### src/rtl/operand_fetch.sv
// operand_fetch
//   Decode-to-execute stage: resolves the two source operands of a decoded
//   instruction from the register file or the EX/MEM/WB forwarding paths. It
//   holds the instruction back while a producer's result is not yet
//   forwardable, and registers the result in a ready/valid output register
//   (the ID/EX register).
//
// Ports
//   clk, rst                  clock, asynchronous active-high reset
//   flush                     kill output register, drop current input
//   in_valid / in_ready       decoded instruction handshake
//   in_rs1, in_rs2, in_rd     register specifiers
//   in_ctrl[15:0]             bit0 reg-write, bit1 load, bit2 uses rs1,
//                             bit3 uses rs2, other bits pass through
//   rf_a1, rf_a2              register-file read addresses
//   rf_rd1, rf_rd2            register-file read data
//   ex_fwd_en/ex_fwd_load/ex_rd/ex_data   EX-stage forwarding source
//   mem_fwd_en/mem_rd/mem_data            MEM-stage forwarding source
//   wb_fwd_en/wb_rd/wb_data               WB-stage forwarding source
//   out_valid / out_ready     ID/EX register handshake
//   out_op1, out_op2          resolved operands
//   out_rd, out_ctrl          registered specifier and control
//   stall_cnt[31:0]           saturating count of hazard-stall cycles
module operand_fetch (
  input  logic        clk,
  input  logic        rst,
  input  logic        flush,
  input  logic        in_valid,
  output logic        in_ready,
  input  logic [4:0]  in_rs1,
  input  logic [4:0]  in_rs2,
  input  logic [4:0]  in_rd,
  input  logic [15:0] in_ctrl,
  output logic [4:0]  rf_a1,
  output logic [4:0]  rf_a2,
  input  logic [63:0] rf_rd1,
  input  logic [63:0] rf_rd2,
  input  logic        ex_fwd_en,
  input  logic        ex_fwd_load,
  input  logic [4:0]  ex_rd,
  input  logic [63:0] ex_data,
  input  logic        mem_fwd_en,
  input  logic [4:0]  mem_rd,
  input  logic [63:0] mem_data,
  input  logic        wb_fwd_en,
  input  logic [4:0]  wb_rd,
  input  logic [63:0] wb_data,
  output logic        out_valid,
  input  logic        out_ready,
  output logic [63:0] out_op1,
  output logic [63:0] out_op2,
  output logic [4:0]  out_rd,
  output logic [15:0] out_ctrl,
  output logic [31:0] stall_cnt
);

  logic        valid_reg;
  logic [63:0] op1_reg;
  logic [63:0] op2_reg;
  logic [4:0]  rd_reg;
  logic [15:0] ctrl_reg;
  logic [31:0] stall_reg;

  // Per-source views so both operands share one generate body.
  logic [1:0][4:0]  src_rs;
  logic [1:0]       src_use;
  logic [1:0][63:0] src_rf;
  logic [1:0][63:0] src_op;
  logic [1:0]       src_hz;

  logic hazard;
  logic transfer;

  assign rf_a1 = in_rs1;
  assign rf_a2 = in_rs2;

  assign src_rs[0]  = in_rs1;
  assign src_rs[1]  = in_rs2;
  assign src_use[0] = in_ctrl[2];
  assign src_use[1] = in_ctrl[3];
  assign src_rf[0]  = rf_rd1;
  assign src_rf[1]  = rf_rd2;

  generate
    for (genvar gi = 0; gi < 2; gi++) begin : g_src
      logic rs_zero;
      logic ex_hit;
      logic ex_load_hit;
      logic mem_hit;
      logic wb_hit;
      logic out_hit;

      // A zero source short-circuits everything, so a forwarding stage with
      // destination x0 can never supply (or block) an operand.
      assign rs_zero     = (src_rs[gi] == 5'd0);
      assign ex_hit      = ex_fwd_en & ~ex_fwd_load & (ex_rd == src_rs[gi]);
      assign ex_load_hit = ex_fwd_en &  ex_fwd_load & (ex_rd == src_rs[gi]);
      assign mem_hit     = mem_fwd_en & (mem_rd == src_rs[gi]);
      assign wb_hit      = wb_fwd_en  & (wb_rd  == src_rs[gi]);
      // The instruction sitting in the output register has no result yet.
      assign out_hit     = valid_reg & ctrl_reg[0] & (rd_reg == src_rs[gi]);

      // Youngest producer wins.
      assign src_op[gi] = rs_zero ? 64'd0    :
                          ex_hit  ? ex_data  :
                          mem_hit ? mem_data :
                          wb_hit  ? wb_data  :
                                    src_rf[gi];

      // Operands that are not used never hold the instruction back.
      assign src_hz[gi] = src_use[gi] & ~rs_zero & (out_hit | ex_load_hit);
    end
  endgenerate

  assign hazard   = in_valid & (|src_hz);
  assign in_ready = ~flush & ~hazard & (~valid_reg | out_ready);
  assign transfer = in_valid & in_ready;

  always_ff @(posedge clk or posedge rst) begin
    if (rst) begin
      valid_reg <= 1'b0;
      op1_reg   <= '0;
      op2_reg   <= '0;
      rd_reg    <= '0;
      ctrl_reg  <= '0;
    end else if (flush) begin
      valid_reg <= 1'b0;
    end else if (transfer) begin
      valid_reg <= 1'b1;
      op1_reg   <= src_op[0];
      op2_reg   <= src_op[1];
      rd_reg    <= in_rd;
      ctrl_reg  <= in_ctrl;
    end else if (valid_reg && out_ready) begin
      valid_reg <= 1'b0;
    end
  end

  always_ff @(posedge clk or posedge rst) begin
    if (rst) begin
      stall_reg <= '0;
    end else if (hazard && !flush && (stall_reg != 32'hFFFF_FFFF)) begin
      stall_reg <= stall_reg + 32'd1;
    end
  end

  assign out_valid = valid_reg;
  assign out_op1   = op1_reg;
  assign out_op2   = op2_reg;
  assign out_rd    = rd_reg;
  assign out_ctrl  = ctrl_reg;
  assign stall_cnt = stall_reg;

endmodule

### config.mk
export PLATFORM = asap7
export DESIGN_NAME = operand_fetch
export DESIGN_NICKNAME = d
export VERILOG_FILES = /design/src/rtl/operand_fetch.sv
export SDC_FILE = /design/constraint.sdc
export NUM_CORES = 1
export LEC_CHECK = 0
export ABC_AREA = 1
export BUFFER_PORTS_ARGS = -buffer_cell BUFx2_ASAP7_75t_R
export CAP_MARGIN = 20
export CORE_MARGIN = 1
export CORE_UTILIZATION = 55
export CORNER = TC
export DETAILED_ROUTE_END_ITERATION = 6
export GPL_ROUTABILITY_DRIVEN = 0
export PLACE_DENSITY = 0.85
export RECOVER_POWER = 100
export SLEW_MARGIN = 20
export SYNTH_ARGS = -nofsm -noshare
export SYNTH_HDL_FRONTEND = slang
export SYNTH_SLANG_ARGS = --single-unit
### constraint.sdc
# times in ps, capacitances in fF
create_clock -name clk -period 830 [get_ports clk]
set_input_delay 83 -clock clk [delete_from_list [all_inputs] [get_ports clk]]
set_output_delay 83 -clock clk [all_outputs]
set_load 3 [all_outputs]
==> flow_summary.ini, run 1 <==
[synth]
netlist_area_um2 = 234.1
synthCells = 2004
synth-async-reset-ratio = 1.000
yosysWarnings = 1
synth_cell_types = 35
synth_area_per_cell_um2 = 0.1168
ys_seq_elements = 182
ys.flop_type = DFFASRHQNx1
yosysSeqAreaShare = 0.2948

[floorplanning]
rows = 76
io_pins = 568
dieWidth_um = 22.63
design.core.area_um2 = 422.2
fp.dieH_um = 22.63
initial_core_util = 0.5544
dieArea_um2 = 512.1

[worst_setup_path]
critical_path_class = in2reg
end_kind = flop
cpMaxStageDelayCell = INVx1
critical_path_required_ps = 886
start_kind = primary input
cp_cell_sequence = BUFx2 -> XOR2x2 -> OR3x1 -> NOR2x1 -> BUFx6f -> INVx1 -> BUFx2 -> NAND2x1 -> AO21x1 -> AO21x1 -> OAI21x1
critical_path_arrival_ps = 713
path_max_fanout = 65
worstRegToRegCells = 9
cpPeakStageDelay_ps = 208

[grt]
grt_pass1_vias = 19000
grt_pass1_wl_um = 10190
grt_usage = 0.1579
grt_max_degree = 129
gr-total-overflow = 0

[placed_design]
dp_hpwl_um = 5037
port_buffers = 567
dp_cells = 2780

[cts]
cts_resized = 0
clockBufferDepth = 2
cts_tree = done
htreeDepth = 4
clkSinkCount = 182
ctsHoldBuffers = 0
post-cts-setup-buffer-count = 0
cts_buffers = 17
clkSlewWorstSetupHoldPaths_ps = 18
clock_latency_ps = 90
ctsRootBufferMaster = BUFx4

[power]
pwr-share-seq = 0.333
p_leak_nw = 233.5
irDropWorstVdd_mv = 1.567
p_int_uw = 490.9
p_sw_frac = 0.3897
p_comb_frac = 0.412
power_switching_uw = 313.6
powerDensity_nw_per_um2 = 2854
power.share.clock = 0.255

[timing]
maxSlewHeadroom = -0.5596
fin_worst_skew_ps = 6.562
finalMaxSlewViolations = 272
holdWs_ps = 11.94
period_minus_slack_ps = 656.4
finalHoldViolations = 0
fin_setup_tns_ps = 0
rsz0062_at_grt = no
max_freq_mhz = 1523
setup_viol = 0
worst_slew_pin_slew_ps = 499.1
finalCritPeriodShare = 0.7909

[route]
wl_um = 6828
drc_errors = 0
dr.pass1.iters = 4
vias_per_cell = 7.293
vias = 20550
drt_iter0_markers = 382
wl_per_cell_um = 2.423
drt.antenna.violating_nets = 0

[hold_path]
holdPathStages = 3
hp-class = in2reg

[finish]
final_cells = 2818
layout_common_cells = 583 x BUFx2, 339 x INVx1, 315 x OAI21x1
syn2layout_area_growth_pct = 20.44
drive_above_1_share = 0.3631
antennaDiodeCount = 0
mostFrequentLayoutCell = BUFx2
nNetsFinal = 3029

[run_status]
status = finished, violations left
violations = max-capacitance violations, max-slew violations

[flow_run]
maxCapViolCount = 1
-- per-stage QoR --
stage                     utilization  cell area, µm²  power, mW  setup WS (ps)
after floorplan                     -           242.0     0.4997          249.8
after global placement         0.6546           276.3     0.5989          270.2
after detailed placement       0.6546           276.3     0.6021          265.6
after CTS                      0.6660           281.2     0.8045          341.6
after global routing           0.6678           281.9     0.8288          171.7
final                          0.6678           281.9     0.8047          173.6
-- per-layer routing --
| metal | up-vias | global-route usage | wire [µm] |
|---|---|---|---|
| M6 | 2 | 0.0001217 | 0 |
| M7 | - | 0.001211 | 6 |
| M1 | 7423 | - | - |
| M3 | 2026 | 0.3185 | 3243 |
| M5 | 4 | 0.06572 | 492 |
| M2 | 10670 | 0.3300 | 1988 |
| M4 | 432 | 0.06145 | 1096 |
-- power groups by stage --
stage	logic (mW)	registers, mW	clock network [mW]
after global placement	0.327	0.272	0
after CTS	0.331	0.268	0.206
final	0.332	0.268	0.205
after detailed placement	0.329	0.273	0
after floorplan	0.228	0.272	0
after global routing	0.346	0.269	0.213
-- registers in the layout (all words and copies together) (netlist names) --
name / count
out_rd: 5
out_valid: 1
out_ctrl: 16
out_op2: 64
out_op1: 64
stall_cnt: 32
-- synth_stat cells (2+ instances only) --
cell type,n,area share
OR3x1,11,0.0041
OA21x2,128,0.056
AND2x2,138,0.052
XNOR2x2,7,0.0048
BUFx12f,13,0.015
NOR2x2,3,0.0019
AND3x1,11,0.0041
NOR2x1,60,0.022
BUFx2,100,0.031
NOR3x1,5,0.0034
AO21x1,259,0.097
OAI21x1,315,0.16
OR4x1,3,0.0013
AND4x1,3,0.0013
NOR3x2,2,0.0025
NAND3x1,11,0.0075
AOI22x1,2,0.0012
BUFx4f,3,0.0015
BUFx3,27,0.010
NAND3x2,3,0.0037
INVx2,7,0.0017
INVx1,336,0.063
NAND2x1,277,0.10
BUFx6f,5,0.0031
AOI21x1,27,0.013
DFFASRHQNx1,182,0.29
NAND2x2,4,0.0025
XOR2x1,3,0.0022
XOR2x2,50,0.034
XNOR2x1,3,0.0022
BUFx4,2,0.00087
-- cells by family (layout without fill, tap and decap cells) --
kind of cell           Yosys count  after routing  share of synthesized area
AND/OR/NAND/NOR                532            532                     0.2103
XOR/XNOR                        63             63                    0.04354
other                            1            182                  0.0001869
AO/OA/AOI/OAI                  732            732                     0.3250
buffers and inverters          494            975                     0.1262
flip-flops                     182            182                     0.2948
-- layout make-up --
cell class / instances / area (µm²)
inverter: 344 / 15.12
sequential: 182 / 68.99
timing repair buffer: 600 / 45.49
tie: 182 / 7.961
fill: 2179 / 140.3
clock buffer: 22 / 3.937
multi-input combinational: 1327 / 135.1
tap: 152 / 4.432
clock inverter: 9 / 0.8748
-- path summary, 6_finish.rpt --
path,slack (ps),end,startpoint
worst max-delay path,174,out_op2[47],in_rs2[3]
worst min-delay path,12,out_rd[3],in_rd[3]
worst max register to register,203,out_op2[35],out_rd[3]
worst min register to register,58,out_ctrl[14],out_ctrl[14]
max in group asynchronous,395,out_op1[26],rst
min in group asynchronous,120,out_op2[49],rst
-- critical path: cells and delay by family --
family / cells / cell delay (ps)
buffers and inverters: 4 / 425
AND/OR/NAND/NOR: 3 / 52
XOR/XNOR: 1 / 39
AO/OA/AOI/OAI: 3 / 64
Power figures use the tool's default switching activity.
==> inputs of run 2 (changes only) <==
- CORE_UTILIZATION: 55 -> 54
- PLACE_DENSITY: 0.85 -> 0.84
- clock period: 830 -> 615 ps (I/O delays scaled with it)
==> run 2 against run 1 <==
  * The run still ends with max-capacitance violations, max-slew violations unresolved
  * Count of clock-buffer cells in the layout down 1
  * Combinational power rose by 36%
  * First-iteration DRC count is 8.1% lower
  * Clock skew grew 0.23 ps
  * Largest cell class unchanged
  * Setup slack got worse by 79 ps
  * Cell count up 0.71%
  * Non-clock buffer count grew 19
  * Sequential share of layout area decreased by 0.16 points
==> flow_summary.ini, run 2 (synthesized netlist as in run 1, its figures left out) <==
[route]
vias_per_cell = 7.201
m2_length_um = 2092
wl_um = 6904
wl_per_cell_um = 2.433
m4_length_um = 1074
vias = 20440
wl_m3_um = 3288
drt.antenna.violating_nets = 0
drc_errors = 0
drt_iter0_markers = 351
dr.pass1.iters = 4

[timing]
worst_slew_pin_slew_ps = 709.2
holdWs_ps = 8.618
layout_setup_ws_ps = 94.20
setup_viol = 0
fin_setup_tns_ps = 0
maxSlewHeadroom = -1.216
max_freq_mhz = 1920
finalCritPeriodShare = 0.8468
rsz0062_at_grt = no
fin_worst_skew_ps = 6.791
period_minus_slack_ps = 520.8
finalMaxSlewViolations = 150
finalHoldViolations = 0

[floorplanning]
dieWidth_um = 22.82
initial_core_util = 0.5487
design.core.area_um2 = 426.6
rows = 76
io_pins = 568
dieArea_um2 = 520.7
fp.dieH_um = 22.82

[grt]
grt_usage = 0.1570
gr-total-overflow = 0
grt_max_degree = 129
grt_pass1_vias = 19270
grt_pass1_wl_um = 10480

[run_status]
violations = max-capacitance violations, max-slew violations
status = finished, violations left

[worst_setup_path]
critical_path_required_ps = 678
start_kind = flop
crit_family = buffers and inverters
cp_cell_sequence = XOR2x2 -> AND3x1 -> NAND2x1 -> AOI21x1 -> NOR2x1 -> NAND3x1 -> BUFx2 -> BUFx2 -> NAND2x1 -> OAI21x1
cp.buffers_inverters = 2
cpPeakStageDelay_ps = 98
critical_path_class = reg2reg
cpMaxStageDelayCell = BUFx2
critical_path_arrival_ps = 584
end_kind = flop
path_max_fanout = 29

[cts]
clkSlewWorstSetupHoldPaths_ps = 20
cts_buffers = 17
clockBufferDepth = 2
ctsRootBufferMaster = BUFx4
clkSinkCount = 182
post-cts-setup-buffer-count = 0
cts_tree = done
cts_resized = 0
clock_latency_ps = 89
htreeDepth = 4

[finish]
antennaDiodeCount = 0
mostFrequentLayoutCell = BUFx2
syn2layout_area_growth_pct = 21.24
layout_common_cells = 597 x BUFx2, 338 x INVx1, 315 x OAI21x1
nNetsFinal = 3048
fill_cells = 2188
drive_above_1_share = 0.3686

[placed_design]
pre_cts_ws_ps = 184.1
dp_hpwl_um = 5105
port_buffers = 567

[power]
p_leak_nw = 233.3
powerDensity_nw_per_um2 = 3879
total_power_mw = 1.101
irDropWorstVdd_mv = 1.939

[hold_path]
hp-class = in2reg

[flow_run]
maxCapViolCount = 1
==> run 2: cell types whose count changed in the layout (fill, tap and decap cells not counted), moves of 2 or more <==
cell / change
BUFx24: -2
INVx4: -2
INVx5: +2
BUFx3: +2
CKINVDCx5p33: +2
INVx3: +2
BUFx10: +6
BUFx2: +14
==> run 2: what timing repair did <==
item                       4_1_cts  5_1_grt
setup endpoints to repair        0        0
hold endpoints to repair        22        0
hold buffers                    22        0
==> run 2: worst register-to-register path, delay by kind of cell (launching register included) <==
family | cells | stage delay [ps]
and+or+nand+nor | 5 | 151
DFF | 1 | 85
buffers and inverters | 2 | 181
AOI/OAI and AO/OA | 2 | 35
xor gates and xnor gates | 1 | 45
==> run 2: area by class of cell <==
type | instances | area, µm² | area share
clock buffer | 21 | 3.995 | 0.01408
clock inverter | 11 | 1.502 | 0.005292
inverter | 344 | 15.15 | 0.05338
multi-input combinational | 1327 | 135.2 | 0.4766
sequential | 182 | 68.99 | 0.2431
tap | 152 | 4.432 | 0.01562
tie | 182 | 7.961 | 0.02805
timing repair buffer | 619 | 46.51 | 0.1639
==> run 2: where the power goes <==
part	switching (mW)	internal [mW]
clock network	0.144	0.143
registers	0.0222	0.340
logic	0.265	0.187
total	0.431	0.669
==> run 2: final timing paths <==
path                       slack [ps]   startpoint  cells past startpoint      endpoint
max in group asynchronous         164          rst                      3   out_op2[43]
min                                 9  in_ctrl[13]                      4  out_ctrl[13]
max reg2reg                        94    out_rd[3]                     10   out_op2[21]
max                                94    out_rd[3]                     10   out_op2[21]
min in group asynchronous         141          rst                      2   out_op1[48]
min reg2reg                        58  out_ctrl[9]                      1   out_ctrl[9]
==> run 2: metrics by stage <==
step | cell area, µm² | utilization | std cells
6_report | 283.8 | 0.6652 | 2838
5_1_grt | 283.8 | 0.6652 | 2838
4_1_cts | 284.4 | 0.6666 | 2838
3_5_place_dp | 277.3 | 0.6500 | 2784
3_3_place_gp | 277.3 | 0.6500 | 2784
2_1_floorplan | 242.0 | - | 2185
==> run 2: metal layers <==
layer,share of wire,track usage
M3,0.48,0.3162
M4,0.16,0.05647
M5,0.064,0.06016
M2,0.30,0.3362
M7,0,0
M6,0.00058,0.001062
==> inputs of run 3 (changes only) <==
- ABC_AREA: 1 -> 0
- CORE_UTILIZATION: 54 -> 53
- clock period: 615 -> 540 ps (I/O delays scaled with it)
==> run 3 against run 2 <==
  * The flow finishes with violations (negative hold slack)
  * Via count shrank 0.91%
  * Non-clock buffer count grew 23
  * Critical path type is now reg2out
  * Cell count shrank 13%
==> flow_summary.ini, run 3 <==
[route]
wl_um = 7095
dr.pass1.iters = 4
wl_per_cell_um = 2.859
vias = 20250
vias_per_cell = 8.159
drt.antenna.violating_nets = 0
drt_iter0_markers = 487
drc_errors = 0

[synth]
yosys-top-cells-area = DFFASRHQNx1 34%, OA21x2 17%, OA211x2 7.4%, NAND2x1 6.5%, BUFx2 6.2%
synth_cell_types = 31
synth-compound-area-share = 0.2786
post-synth-top-count-cell = OA21x2
synth-simple-area-share = 0.2261
synth_top_area_frac = 0.3363
synth_comb_area_leader = compound AO/OA/AOI/OAI gates
ys_seq_elements = 182
synth_area_per_cell_um2 = 0.1234
synth-async-reset-ratio = 1.000
yosysTopAreaCell = DFFASRHQNx1
netlist_area_um2 = 205.2
synth-xor-area-share = 0.05479
yosysSeqAreaShare = 0.3363
yosys.area_share.adder = 0
yosysWarnings = 1
synthCells = 1662
ys.flop_type = DFFASRHQNx1
synth.top_cells.by_count = 342 x OA21x2, 190 x INVx1, 182 x DFFASRHQNx1, 174 x BUFx2, 153 x NAND2x1

[grt]
grt_pass1_wl_um = 10410
grt_usage = 0.1743
grt_max_degree = 90
grt_pass1_vias = 18150
gr-total-overflow = 0

[floorplanning]
fp.dieH_um = 21.67
dieArea_um2 = 469.8
initial_core_util = 0.5384
dieWidth_um = 21.67
design.core.area_um2 = 381.1
rows = 72
io_pins = 568

[timing]
maxSlewHeadroom = 0.1520
finalCritPeriodShare = 0.9123
fin_setup_tns_ps = 0
max_freq_mhz = 2030
holdWs_ps = -4.569
fin_worst_skew_ps = 7.516
layout_setup_ws_ps = 47.35
finalHoldViolations = 4
period_minus_slack_ps = 492.6
rsz0062_at_grt = no
setup_viol = 0
finalMaxSlewViolations = 0
worst_slew_pin_slew_ps = 271.4

[finish]
seqCellArea_um2 = 68.99
final_util = 0.6757
final_cells = 2482
antennaDiodeCount = 0
design_area_um2 = 257.5
nNetsFinal = 2701
drive_above_1_share = 0.5240
syn2layout_area_growth_pct = 25.51
multiInputGateArea_um2 = 114.8
layout_common_cells = 619 x BUFx2, 342 x OA21x2, 189 x INVx1
fill_cells = 2016
mostFrequentLayoutCell = BUFx2

[worst_setup_path]
path_max_fanout = 34
end_kind = output pin
critical_path_arrival_ps = 439
critical_path_class = reg2out
critical_path_required_ps = 486
start_kind = flop
rrSetupSlack_ps = 48

[run_status]
status = finished, violations left
violations = negative hold slack

[power]
irDropWorstVdd_mv = 1.974
p_leak_nw = 205.6
powerDensity_nw_per_um2 = 5051
total_power_mw = 1.301

[placed_design]
port_buffers = 567
dp_cells = 2412
pre_cts_ws_ps = 98.46
placed_area_um2 = 249.6
dp_hpwl_um = 4957

[cts]
ctsHoldBuffers = 23
htreeDepth = 4
clkSlewWorstSetupHoldPaths_ps = 17
cts_buffers = 17
clockBufferDepth = 2
cts_tree = done
post-cts-setup-buffer-count = 0
ctsRootBufferMaster = BUFx4
clock_latency_ps = 90
clkSinkCount = 182
cts_resized = 0

[flow_run]
maxCapViolCount = 0

[hold_path]
hp-class = in2async
==> run 3: cell type report <==
type | instances | share of cell area
Inverter | 190 | 0.03250
Tap cell | 144 | 0.01631
Multi-Input combinational cell | 1111 | 0.4458
Tie cell | 182 | 0.03092
Clock buffer | 21 | 0.01614
Timing Repair Buffer | 642 | 0.1856
Sequential cell | 182 | 0.2679
Clock inverter | 10 | 0.004869
==> run 3: power breakdown <==
group	internal [mW]	leakage (nW)	switching [mW]
registers	0.413	33.0	0.0512
clock network	0.170	7.51	0.162
logic	0.250	165	0.254
==> run 3: logic make-up (layout without fill, tap and decap cells) <==
logic type,Yosys count,in the layout
buffers and inverters,368,863
XOR/XNOR,70,70
AND/OR/NAND/NOR,494,494
flip-flops,182,182
other,1,182
AO/OA/AOI/OAI,547,547
==> run 3: worst max-delay path, cell delays in order, from the launching register on <==
cell	delay [ps]
DFFASRHQNx1	81
OA222x2	45
AND5x1	43
AO21x1	23
AOI22x1	11
BUFx2	55
OA211x2	65
BUFx2	26
==> run 3: routing by layer <==
layer / GRT usage / routed length, µm / vias up
M1: - / - / 6995
M2: 0.3734 / 1989 / 10310
M3: 0.3227 / 3154 / 2442
M4: 0.08572 / 1393 / 493
M5: 0.08328 / 557 / 6
M6: 0 / 0 / 4
M7: 0 / 0 / -
==> run 3: final timing paths <==
path,from,to,cells after the start
worst max-delay path,out_rd[1],in_ready,7
worst min-delay path,rst,stall_cnt[27],3
worst max register to register,out_rd[1],out_op1[16],6
worst min register to register,stall_cnt[31],stall_cnt[31],1
max in group asynchronous,rst,out_op2[39],4
min in group clk,in_ctrl[15],out_ctrl[15],3
